`src/rtl/control_tx.sv`:
```
// control_tx: byte-serial command transmitter for the scanner control link.
// Accepts one register-write command at a time, frames it as
//   0xA5, addr, N value bytes (MSB first), XOR checksum (addr ^ value bytes),
// and presents each byte on data/data_rdy until the sink strobes data_clk.
// Every byte is followed by one idle cycle with data_rdy low.
//
// Ports:
//   clk_100M    system clock, rising edge
//   rst         synchronous active-high reset
//   cmd_valid   command present            cmd_ready  block can accept
//   cmd_addr    register address (8)       cmd_value  write value (24, right-aligned)
//   cmd_done    pulse: frame fully sent    cmd_err    pulse: bad address or timeout
//   err_timeout sticky timeout flag        busy       frame in progress
//   data        byte to sink               data_rdy   data valid
//   data_clk    sink consume strobe
module control_tx #(
  parameter int TIMEOUT_CYCLES = 1_000_000
) (
  input  logic        clk_100M,
  input  logic        rst,
  input  logic        cmd_valid,
  output logic        cmd_ready,
  input  logic [7:0]  cmd_addr,
  input  logic [23:0] cmd_value,
  output logic        cmd_done,
  output logic        cmd_err,
  output logic        err_timeout,
  output logic        busy,
  output logic [7:0]  data,
  output logic        data_rdy,
  input  logic        data_clk
);

  localparam int CNT_W = (TIMEOUT_CYCLES > 2) ? $clog2(TIMEOUT_CYCLES) : 1;
  localparam logic [CNT_W-1:0] CNT_LAST = CNT_W'(TIMEOUT_CYCLES - 1);
  localparam logic [7:0] HEADER = 8'hA5;

  typedef enum logic [1:0] {IDLE, SEND, GAP} state_t;

  state_t            state;
  logic [7:0]        addr_q;
  logic [23:0]       value_q;
  logic [2:0]        idx;
  logic [CNT_W-1:0]  cnt;

  // Number of value bytes carried for an address; 0 marks an invalid address.
  function automatic logic [1:0] byte_count(input logic [7:0] a);
    case (a)
      8'h00, 8'h04, 8'h05: byte_count = 2'd1;
      8'h01, 8'h02:        byte_count = 2'd2;
      8'h03:               byte_count = 2'd3;
      default:             byte_count = 2'd0;
    endcase
  endfunction

  // Byte at position i of the frame for (a, v). Value bits above 8N are ignored.
  function automatic logic [7:0] frame_byte(input logic [2:0] i,
                                            input logic [7:0] a,
                                            input logic [23:0] v);
    int          n;
    logic [7:0]  chk;
    logic [23:0] sh;
    n   = int'(byte_count(a));
    chk = a ^ v[7:0];
    if (n >= 2) chk = chk ^ v[15:8];
    if (n >= 3) chk = chk ^ v[23:16];
    sh  = '0;
    if (i == 3'd0) begin
      frame_byte = HEADER;
    end else if (i == 3'd1) begin
      frame_byte = a;
    end else if (int'(i) < n + 2) begin
      // position 2 is the most significant of the N value bytes
      sh = v >> (8 * (n + 1 - int'(i)));
      frame_byte = sh[7:0];
    end else begin
      frame_byte = chk;
    end
  endfunction

  always_ff @(posedge clk_100M) begin
    if (rst) begin
      state       <= IDLE;
      cmd_ready   <= 1'b0;
      cmd_done    <= 1'b0;
      cmd_err     <= 1'b0;
      err_timeout <= 1'b0;
      busy        <= 1'b0;
      data        <= 8'h00;
      data_rdy    <= 1'b0;
      idx         <= '0;
      cnt         <= '0;
    end else begin
      cmd_done <= 1'b0;
      cmd_err  <= 1'b0;
      case (state)
        IDLE: begin
          cmd_ready <= 1'b1;
          busy      <= 1'b0;
          data_rdy  <= 1'b0;
          if (cmd_valid && cmd_ready) begin
            if (byte_count(cmd_addr) != 2'd0) begin
              addr_q      <= cmd_addr;
              value_q     <= cmd_value;
              err_timeout <= 1'b0;
              idx         <= '0;
              cnt         <= '0;
              data        <= HEADER;
              data_rdy    <= 1'b1;
              cmd_ready   <= 1'b0;
              busy        <= 1'b1;
              state       <= SEND;
            end else begin
              cmd_err <= 1'b1;
            end
          end
        end
        SEND: begin
          if (data_clk) begin
            data_rdy <= 1'b0;
            idx      <= idx + 3'd1;
            cnt      <= '0;
            state    <= GAP;
          end else if (cnt == CNT_LAST) begin
            // sink stalled too long: abandon the frame
            data_rdy    <= 1'b0;
            cmd_err     <= 1'b1;
            err_timeout <= 1'b1;
            cmd_ready   <= 1'b1;
            busy        <= 1'b0;
            cnt         <= '0;
            state       <= IDLE;
          end else begin
            cnt <= cnt + CNT_W'(1);
          end
        end
        GAP: begin
          cnt <= '0;
          if (int'(idx) < int'(byte_count(addr_q)) + 3) begin
            data     <= frame_byte(idx, addr_q, value_q);
            data_rdy <= 1'b1;
            state    <= SEND;
          end else begin
            cmd_done  <= 1'b1;
            cmd_ready <= 1'b1;
            busy      <= 1'b0;
            state     <= IDLE;
          end
        end
        default: state <= IDLE;
      endcase
    end
  end

endmodule

```
`config.mk`:
```
export PLATFORM = asap7
export DESIGN_NAME = control_tx
export DESIGN_NICKNAME = d
export VERILOG_FILES = /design/src/rtl/control_tx.sv
export SDC_FILE = /design/constraint.sdc
export NUM_CORES = 1
export LEC_CHECK = 0
export ABC_CLOCK_PERIOD_IN_PS = 600
export BUFFER_PORTS_ARGS = -buffer_cell BUFx3_ASAP7_75t_R
export CELL_PAD_IN_SITES_DETAIL_PLACEMENT = 0
export CELL_PAD_IN_SITES_GLOBAL_PLACEMENT = 1
export CORE_MARGIN = 1
export CORE_UTILIZATION = 43
export CORNER = WC
export DETAILED_ROUTE_END_ITERATION = 16
export PLACE_DENSITY_LB_ADDON = 0.1
export SLEW_MARGIN = 30
export SYNTH_ARGS = -nofsm -noshare
export SYNTH_HDL_FRONTEND = slang
export SYNTH_SLANG_ARGS = --single-unit
export TNS_END_PERCENT = 100
```
`constraint.sdc`:
```
# times in ps, capacitances in fF
create_clock -name clk_100M -period 600 [get_ports clk_100M]
set_input_delay 120 -clock clk_100M [delete_from_list [all_inputs] [get_ports clk_100M]]
set_output_delay 120 -clock clk_100M [all_outputs]
set_load 3 [all_outputs]
```
# Word-level counts from Yosys, hierarchy flattened

Index checks and enable logic that the tools add are counted.

Flip-flop bits (word level): 71
Input port bits: 36

Reduce and logical (&&, ||, !) cells: 22
Bitwise logic cells: 5
Muxes and demuxes: 60
Shifts and indexed selects: 1
$add $sub $neg: 6
Equality and inequality tests: 22
Magnitude comparators: 4

Operator list:

| kind                  | count |
|---|---|
| $mux 8                | 11 |
| $mux 20               | 4 |
| $pmux 20 s3           | 1 |
| $eq 8x2->1 const B    | 4 |
| $eq 8x3->1 const B    | 4 |
| $shr 24x32->8         | 1 |
| $mux 2                | 12 |
| $xor 8x8->8           | 3 |
| $add 20x1->20 const B | 1 |
| $eq 20x20->1 const B  | 1 |
| $mux 1                | 19 |
| $pmux 2 s3            | 3 |
| $eq 8x1->1 const B    | 2 |
| $logic_not 8->1       | 2 |
| $pmux 8 s2            | 1 |
| $reduce_and 4->1      | 4 |
| $ne 2x2->1 const B    | 7 |
| $mux 3                | 3 |
| $pmux 1 s3            | 3 |
| $reduce_and 3->1      | 3 |
| $add 2x2->3 const B   | 2 |
| $lt 3x3->1            | 2 |
| $pmux 3 s2            | 1 |
| $reduce_bool 2->1     | 3 |
| 17 further kinds      | 23 |

# Longest topological paths before layout

Gate-level depths: netlist (run 1).

Depth in word-level cells: 22
Gate-level depth with buffers: 11

# Worst setup path after synthesis (run 1)

Ideal clock, no wire load.

Path kind: input -> register
Start: input cmd_addr[3]
End: register cnt[12]
Path slack: -0.2 ps
Data required time: 571.9 ps
Stages: 8
Data arrival time: 572.0 ps
Setup time: 28.1 ps
Buffers on the path: 1
Cell sequence: OR4x1 -> OR5x1 -> AO21x1 -> BUFx3 -> OR5x1 -> OR3x1 -> XOR2x2 -> AND2x2

Longest elaborated chain between the ends: 9
Elaborated cells on any way between the ends: 15

Ends and longest elaborated chain:

| item                                                      | line | source |
|---|---|---|
| start, declared                                           | 23   | `input logic [7:0] cmd_addr,` |
| $eq 8x3->1 (tied with other cells)                        | 48   | `case (a)` |
| $reduce_or 3->1 / $reduce_or 2->1 (equally long branches) | 48   |  |
| $pmux 2 s3 *                                              | 48   |  |
| $mux 2 *                                                  | 101  | `if (cmd_valid && cmd_ready) begin` |
| $mux 2 *                                                  | 96   | `case (state)` |
| $mux 2 *                                                  | 82   | `if (rst) begin` |
| $reduce_bool 2->1 *                                       | 102  | `if (byte_count(cmd_addr) != 2'd0) begin` |
| $ne 2x2->1 (no line) *                                    | n/a  |  |
| $reduce_and 3->1 (no line) *                              | n/a  |  |
| end signal, assigned                                      | 134  | `cnt <= cnt + CNT_W'(1);` |
| end, declared                                             | 44   | `logic [CNT_W-1:0] cnt;` |

Every way passes the cells marked *; elsewhere a longest branch is shown, timed or not. The select of a mux whose other input is x is not followed.
A chain may end at the register's enable or synchronous reset.

# Final worst setup path (run 1)

Start: register addr_q[0]
End: register data[1]

Longest elaborated chain between the ends: 18
Elaborated cells on any way between the ends: 36

Ends and longest elaborated chain:

| item                                                      | line | source |
|---|---|---|
| start, declared                                           | 41   | `logic [7:0] addr_q;` |
| start signal, assigned                                    | 103  | `addr_q <= cmd_addr;` |
| $eq 8x3->1 (tied with other cells)                        | 48   |  |
| $reduce_or 3->1 / $reduce_or 2->1 (equally long branches) | 48   |  |
| $pmux 2 s3 *                                              | 48   |  |
| branches (longest 15 deep; another with $sub 3x3->4)      | n/a  |  |
| end signal, assigned                                      | 140  | `data <= frame_byte(idx, addr_q, value_q);` |
| end, declared                                             | 29   | `output logic [7:0] data,` |

Mark *: on every way between the ends. The select of a mux whose other input is x is not followed.

==> results.cfg, run 1 <==
[global_routing]
grt_pass1_vias = 3916
grt_usage_pct = 7.72
grt-busiest-layer = M2
grt_pass1_wl_um = 1900
grt_util_m3_pct = 13.2
grt_use_m2_pct = 19.4
overflow = 0
grtUsagem4_pct = 2.32
grt_start_max_net_pins = 24

[sta]
slew_headroom_pct = 54.5
fmax_mhz = 1870
fin_crit_sh_pct = 89.2
fin_setup_tns_ps = 0
worst_slew_pin_slew_ps = 146
hold_violations = 0
slew_violations = 0
timing.final.crit_period_ps = 535
fin_skew_ps = 5.87
rsz0062_at_grt = false
final-setup-viol-count = 0

[detailed_routing]
m4_wirelength_um = 76
drcViolationCount = 0
m2_length_um = 559
drt-initial-drc-count = 141
wirelength_um = 1180
postRouteAntennaNets = 0
wl_per_cell_um = 1.92
vias_per_cell = 6.77
vias = 4172
m3WireLength_um = 506
first_pass_iters = 4

[worst_setup_path]
timing.rr.end = data[1]
cp-end-kind = flop
slowest_delay_ps = 127
worstSetupStartpointType = flop
critPathBufInv = 1
path_cells = NOR2x1, AND2x2, BUFx2, OA21x2, OAI21x1, AND4x1, AO221x1, OA31x2
r2r-start = addr_q[0]
crit_path_max_fanout = 9
cp.required_ps = 674
r2r_cells = 8
rrSetupSlack_ps = 65
path_delay_family = compound AO/OA/AOI/OAI gates
cp.arrival_ps = 609
cp_slowest_cell = DFFHQNx1
critical_path_class = flop to flop

[yosys]
synthAdderAreaFrac_pct = 0.433
yosysTopAreaCellShare_pct = 34.1
ys_seq_elements = 71
syn_area_um2 = 60.7
yosys_most_used_dff = DFFHQNx1
async_flop_share_pct = 0
synth_area_leaders = DFFHQNx1 34%, NOR2x1 6.5%, XNOR2x2 5.8%
synthCells = 475
synth_compound_area_share_pct = 25.9
synth.most_common_cell = DFFHQNx1
yosysWarnings = 1
synth_xor_area_share_pct = 7.67
ys_types = 33
avgSynthCellArea_um2 = 0.128
yosys-top-cells-count = 71 x DFFHQNx1, 50 x INVx1, 45 x NOR2x1
synth-simple-area-share_pct = 24.1
synth_comb_area_leader = compound AO/OA/AOI/OAI gates
synth_seq_area_share_pct = 34.1
synth_area_leader_cell = DFFHQNx1
synth.net_count = 511

[floorplanning]
die_height_um = 13.9
num_rows = 43
start_util_pct = 44.2
core_area_um2 = 137
io_pins = 50
die_w_um = 13.9
dieArea_um2 = 193

[worst_hold_path]
holdPathEnd = value_q[17]
holdCritStartpoint = cmd_value[17]
hp-class = input pin to flop
hold_path_depth = 2

[placed_design]
place_congestion = 0.553
port_buffers = 49
dp_hpwl_um = 924
dpl-instance-area_um2 = 66.9
dp.cells = 600

[finish]
stdcell_count = 616
num_antenna_cells = 0
final_area_um2 = 69.0
syn_to_final_growth_pct = 13.8
final_layout_size_suffix_gt1_share_pct = 37.0
fill_cells = 750
post-route-util_pct = 50.3
nNetsFinal = 561

[power_and_ir_drop]
p_leak_nw = 945
vdd_drop_max_v = 0.00150
p_per_area_nw_per_um2 = 3720
p_total_w = 0.000257

[clock_network]
holdBufCountCts = 0
cts-root-buf = BUFx4
clockBufferDepth = 2
clk_latency_ps = 94
cts_tree = done
clkTransAtPathRegs_ps = 37
post-cts-setup-buffers = 0
htreeDepth = 3
cts_buffers = 9
cts_sinks = 71
ctsResizeCount = 0

[outcome]
status = finished clean

[flow_run]
max_cap_violations = 0
worst reg2reg max path: stages, from the launching register on:
cell,delay (ps)
DFFHQNx1,127
NOR2x1,50
AND2x2,58
BUFx2,48
OA21x2,49
OAI21x1,49
AND4x1,57
AO221x1,37
OA31x2,42
state kept, by name, indices dropped and copies added, names as in the netlist:
signal and flops:
addr_q 8, busy 1, cmd_done 1, cmd_err 1, cmd_ready 1, cnt 20, data 8, data_rdy 1
err_timeout 1, idx 3, state 2, value_q 24
where the power goes:
group / total, W / leakage [nW] / internal (W) / switching (W)
Clock: 0.0000903 / 39.6 / 0.0000482 / 0.0000421
Combinational: 0.0000396 / 700 / 0.0000238 / 0.0000151
Sequential: 0.000127 / 205 / 0.000120 / 0.00000683
through the flow:
step / worst slack [ps] / hold slack (ps)
after global placement: 4.31 / 96.9
after global routing: 46.7 / 38.9
final: 64.7 / 51.2
after CTS: 64.5 / 46.1
after detailed placement: 0.993 / 95.8
after floorplan: 6.61 / 87.2
routing by layer:
metal | up-vias | part of all wire [%]
M2 | 2194 | 47
M6 | 0 | 0
M4 | 34 | 6.4
M3 | 195 | 43
M1 | 1749 | -
M5 | 0 | 3.5
M7 | - | 0
worst max-delay path by stage:
stage	start	endpoint	slack, ps	cells past startpoint
5_1_grt	addr_q[0]	data[1]	47	8
2_1_floorplan	cmd_addr[3]	cnt[12]	7	8
4_1_cts	addr_q[0]	data[1]	65	8
3_5_place_dp	cmd_addr[3]	cnt[9]	1	9
3_3_place_gp	cmd_addr[3]	cnt[9]	4	9
6_report	addr_q[0]	data[1]	65	8
cells by family (layout without fill, tap and decap cells):
| group | count (synthesis) | after routing |
|---|---|---|
| buffers and inverters | 85 | 140 |
| flip-flops | 71 | 71 |
| adder cells (fa/ha/maj) | 2 | 2 |
| XOR/XNOR | 29 | 29 |
| AND/OR/NAND/NOR | 158 | 158 |
| AO/OA/AOI/OAI | 130 | 130 |
cells in the final DEF, fill, tap and decap left out, types with 10 or more instances in the layout:
| cell type | n |
|---|---|
| AND4x1 | 11 |
| BUFx3 | 53 |
| AO221x1 | 10 |
| OR3x1 | 16 |
| NAND2x1 | 19 |
| DFFHQNx1 | 71 |
| BUFx2 | 19 |
| NOR2x1 | 45 |
| AO21x1 | 39 |
| OA211x2 | 20 |
| XNOR2x2 | 22 |
| AND2x2 | 19 |
| INVx1 | 50 |
| OAI21x1 | 10 |
| AND3x1 | 22 |
| OA21x2 | 16 |
area by class of cell:
cell class                      count  area, um2  area share, %
Tap cell                           86       2.51           3.63
Sequential cell                    71       20.7           30.0
Clock inverter                      4      0.379          0.549
Timing Repair Buffer               74       6.28           9.10
Clock buffer                       12       1.76           2.56
Multi-Input combinational cell    319       35.2           51.0
Inverter                           50       2.19           3.17
Note: power is estimated with default switching activity, not from simulation.
==> run 2: changes to the inputs <==
--- a/config.mk
+++ b/config.mk
@@ -7,13 +7,11 @@
 export LEC_CHECK = 0
 export ABC_CLOCK_PERIOD_IN_PS = 600
 export BUFFER_PORTS_ARGS = -buffer_cell BUFx3_ASAP7_75t_R
-export CELL_PAD_IN_SITES_DETAIL_PLACEMENT = 0
-export CELL_PAD_IN_SITES_GLOBAL_PLACEMENT = 1
 export CORE_MARGIN = 1
-export CORE_UTILIZATION = 43
+export CORE_UTILIZATION = 53
 export CORNER = WC
 export DETAILED_ROUTE_END_ITERATION = 16
-export PLACE_DENSITY_LB_ADDON = 0.1
+export PLACE_DENSITY = 0.78
 export SLEW_MARGIN = 30
 export SYNTH_ARGS = -nofsm -noshare
 export SYNTH_HDL_FRONTEND = slang
==> run 2 against run 1 <==
Sequential power is essentially flat. Wire length shrank 6.7%. Largest cell class unchanged. Critical endpoint is now cnt[5]. Utilization grew 12 points. Worst hold slack gained 3.6 ps. Global-route usage grew 0.76 points. Design area grew 0.36%. Fmax shrank 3.5%. Die area shrank 16%. Sequential cell count is the same. Sequential share of layout area shrank 0.11 points. Clock skew grew 1.8 ps.
==> results.cfg, run 2 (synthesized netlist as in run 1, its figures left out) <==
[clock_network]
clockBufferDepth = 2
post-cts-setup-buffers = 0
cts-root-buf = BUFx4
holdBufCountCts = 0
cts_sinks = 71
cts_buffers = 9
htreeDepth = 3
clkTransAtPathRegs_ps = 36
cts_tree = done
ctsResizeCount = 0
clk_latency_ps = 94

[global_routing]
overflow = 0
grt_pass1_wl_um = 1830
grt_use_m2_pct = 20.0
grt_start_max_net_pins = 21
grt-busiest-layer = M2
grtUsagem4_pct = 2.54
grt_usage_pct = 8.48
grt_util_m3_pct = 16.1
grt_pass1_vias = 4099

[detailed_routing]
wirelength_um = 1100
drcViolationCount = 0
drt-initial-drc-count = 114
first_pass_iters = 4
postRouteAntennaNets = 0
wl_per_cell_um = 1.83
vias = 4312
vias_per_cell = 7.15

[finish]
largest_register_ffs = 24
final_common_cell = DFFHQNx1
num_antenna_cells = 0
multi_input_area_um2 = 35.2
nNetsFinal = 556
final_layout_size_suffix_gt1_share_pct = 36.4
largestRegisters = value_q (24), cnt (20)
stdcell_count = 603
top_register = value_q
seq_area_um2 = 20.7
syn_to_final_growth_pct = 14.2
final_cell_mix = 71 x DFFHQNx1, 51 x BUFx3, 50 x INVx1
fill_cells = 565

[floorplanning]
io_pins = 50
core_area_um2 = 112
die_w_um = 12.7
start_util_pct = 54.2
die_height_um = 12.7
num_rows = 39
dieArea_um2 = 161

[worst_setup_path]
cp.arrival_ps = 645
critical_path_class = flop to flop
crit_path_max_fanout = 20
cp-end-kind = flop
worstSetupStartpointType = flop
cp.required_ps = 690

[placed_design]
dp_hpwl_um = 866
port_buffers = 49
dp.cells = 587
place_congestion = 0.554

[sta]
final-setup-viol-count = 0
rsz0062_at_grt = false
timing.final.crit_period_ps = 555
fin_crit_sh_pct = 92.5
fin_skew_ps = 7.63
fin_setup_tns_ps = 0
worst_slew_pin_slew_ps = 134
hold_violations = 0
fmax_mhz = 1800
slew_headroom_pct = 58.2
slew_violations = 0

[outcome]
status = finished clean

[flow_run]
max_cap_violations = 0

[worst_hold_path]
hp-class = input pin to flop

[power_and_ir_drop]
p_per_area_nw_per_um2 = 4090
vdd_drop_max_v = 0.00187
p_leak_nw = 960
run 2: stage by stage:
step	worst slack [ps]	utilization [%]	area [um2]	hold slack, ps	total power [W]
after floorplan	6.61	-	60.7	87.2	0.000162
after global placement	4.96	59.2	66.4	92.0	0.000170
after detailed placement	-0.962	59.2	66.4	91.5	0.000170
after CTS	50.4	61.8	69.3	53.3	0.000283
after global routing	25.9	61.8	69.3	49.8	0.000289
final	45.2	61.8	69.3	54.8	0.000283
run 2: path summary, 6_finish.rpt:
path / startpoint / endpoint / slack (ps) / cells past startpoint
worst max-delay path: cnt[0] / cnt[5] / 45 / 7
worst min-delay path: cmd_value[10] / value_q[10] / 55 / 2
worst max register to register: cnt[0] / cnt[5] / 45 / 7
worst min register to register: cmd_ready / cmd_ready / 92 / 1
run 2: where the power goes:
group / switching, W / internal [W] / total [W]
Sequential: 0.00000698 / 0.000120 / 0.000127
Clock: 0.0000392 / 0.0000778 / 0.000117
Combinational: 0.0000148 / 0.0000235 / 0.0000390
run 2: final cells by class:
class | count | area share, %
Clock buffer | 16 | 4.21
Inverter | 50 | 3.16
Multi-Input combinational cell | 319 | 50.8
Sequential cell | 71 | 29.9
Tap cell | 78 | 3.28
Timing Repair Buffer | 69 | 8.65
run 2: worst max-delay path, stage by stage (launching register included):
cell	delay [ps]
DFFHQNx1	104
OR3x1	67
OR3x1	66
OR5x1	85
NAND2x1	44
INVx1	30
OA21x2	75
OA211x2	78
run 2: metal layers:
metal / up-vias / routed length [um]
M5: 0 / 34
M6: 0 / 0
M1: 1739 / -
M2: 2292 / 460
M7: - / 0
M4: 38 / 98
M3: 243 / 509
==> run 3: changes to the inputs <==
--- a/config.mk
+++ b/config.mk
@@ -8,10 +8,10 @@
 export ABC_CLOCK_PERIOD_IN_PS = 600
 export BUFFER_PORTS_ARGS = -buffer_cell BUFx3_ASAP7_75t_R
 export CORE_MARGIN = 1
-export CORE_UTILIZATION = 53
+export CORE_UTILIZATION = 54
 export CORNER = WC
 export DETAILED_ROUTE_END_ITERATION = 16
-export PLACE_DENSITY = 0.78
+export PLACE_DENSITY = 0.85
 export SLEW_MARGIN = 30
 export SYNTH_ARGS = -nofsm -noshare
 export SYNTH_HDL_FRONTEND = slang
==> run 3 against run 2 <==
First-iteration DRC count down 18%. Sequential share of layout area up 0.45 points. Cell count unchanged. Sequential cell count unchanged. Die area down 1.6%.
==> results.cfg, run 3 (synthesized netlist as in run 1, its figures left out) <==
[worst_setup_path]
cp.required_ps = 701
cp.arrival_ps = 657
worstSetupStartpointType = flop
critical_path_class = flop to flop
r2r-start = cnt[0]
path_cells = OR3x1, OR3x1, OR5x1, NAND2x1, INVx1, OA21x2, OA211x2
r2r_cells = 7
slowest_delay_ps = 112
timing.rr.end = cnt[5]
cp_slowest_cell = DFFHQNx1
crit_path_max_fanout = 20
cp-end-kind = flop
rrSetupSlack_ps = 44
worst_path_most_repeated_cell = OR3x1

[sta]
slew_headroom_pct = 54.7
timing.final.crit_period_ps = 556
rsz0062_at_grt = false
fin_skew_ps = 10.3
worst_slew_pin_slew_ps = 145
fmax_mhz = 1800
fin_crit_sh_pct = 92.7
fin_setup_tns_ps = 0
slew_violations = 0
final-setup-viol-count = 0
hold_violations = 0
holdWs_ps = 38.9

[clock_network]
htreeDepth = 3
cts_sinks = 71
clkTransAtPathRegs_ps = 61
holdBufCountCts = 0
ctsResizeCount = 0
cts-root-buf = BUFx2
clk_latency_ps = 101
post-cts-setup-buffers = 0
cts_buffers = 9
clockBufferDepth = 2
cts_tree = done

[finish]
fill_cells = 544
largestRegisters = value_q (24), cnt (20)
multi_input_area_um2 = 35.2
syn_to_final_growth_pct = 12.5
final_cell_mix = 71 x DFFHQNx1, 51 x BUFx3, 50 x INVx1
top_register = value_q
post-route-util_pct = 63.2
num_antenna_cells = 0
final_layout_size_suffix_gt1_share_pct = 36.6
nNetsFinal = 558
seq_area_um2 = 20.7
final_common_cell = DFFHQNx1
final_area_um2 = 68.2
largest_register_ffs = 24

[detailed_routing]
wirelength_um = 1120
wl_per_cell_um = 1.85
postRouteAntennaNets = 0
first_pass_iters = 4
drcViolationCount = 0
vias = 4309
vias_per_cell = 7.15
drt-initial-drc-count = 93

[floorplanning]
die_height_um = 12.6
core_area_um2 = 108
start_util_pct = 56.2
num_rows = 38
die_w_um = 12.6
dieArea_um2 = 159
io_pins = 50

[worst_hold_path]
hold_path_depth = 2
holdPathEnd = value_q[17]
holdCritStartpoint = cmd_value[17]
hp-class = input pin to flop

[placed_design]
place_congestion = 0.566
dpl-instance-area_um2 = 66.4
port_buffers = 49
dp_hpwl_um = 880

[flow_run]
max_cap_violations = 0

[power_and_ir_drop]
p_leak_nw = 936
vdd_drop_max_v = 0.00206
p_per_area_nw_per_um2 = 3570

[global_routing]
grt_pass1_wl_um = 1820
overflow = 0
grt_start_max_net_pins = 22
grt_pass1_vias = 4035
grt_usage_pct = 8.59

[outcome]
status = finished clean
-- run 3: changes by cell type in the layout (fill, tap and decap cells not counted), sizes merged --
cell  delta
INV      +4
BUF      -2
-- run 3: layout make-up --
type,instances,area share (%)
multi-input cells,319,51.6
flip-flops and latches,71,30.3
repair buffers,71,8.99
well taps,76,3.25
inverters,50,3.20
clock buffers,12,2.07
clock inverters,4,0.577
-- run 3: per-layer routing --
| metal | wire length, um | share of wire [%] | track usage, % | vias up |
|---|---|---|---|---|
| M3 | 541 | 48 | 17.2 | 267 |
| M4 | 108 | 9.7 | 2.74 | 31 |
| M5 | 28 | 2.5 | 2.54 | 0 |
| M7 | 0 | 0 | 0 | - |
| M1 | - | - | - | 1743 |
| M6 | 0 | 0 | 0 | 0 |
| M2 | 437 | 39 | 19.4 | 2268 |
-- run 3: worst max-delay path by stage --
stage           startpoint       to
2_1_floorplan  cmd_addr[3]  cnt[12]
3_3_place_gp   cmd_addr[3]   cnt[9]
3_5_place_dp   cmd_addr[3]   cnt[9]
4_1_cts             cnt[0]  cnt[18]
5_1_grt             cnt[0]   cnt[5]
6_report            cnt[0]   cnt[5]
-- run 3: power breakdown --
| part | internal (W) | leakage [nW] | switching (W) |
|---|---|---|---|
| clock | 0.0000362 | 31.2 | 0.0000414 |
| combinational | 0.0000236 | 700 | 0.0000149 |
| sequential | 0.000119 | 205 | 0.00000688 |
| total | 0.000179 | 936 | 0.0000632 |
-- run 3: through the flow --
stage / setup slack [ps] / power [W] / cells
after floorplan: 6.61 / 0.000162 / 475
after global placement: 4.90 / 0.000170 / 587
after detailed placement: -0.450 / 0.000170 / 587
after CTS: 48.3 / 0.000244 / 603
after global routing: 33.3 / 0.000250 / 603
final: 44.0 / 0.000243 / 603
-- run 3: worst max-delay path, delay by kind of cell (launching register included) --
family	cells	cell delay, ps
AO/OA/AOI/OAI	2	153
AND/OR/NAND/NOR	4	257
buffers and inverters	1	30
flip-flops	1	112
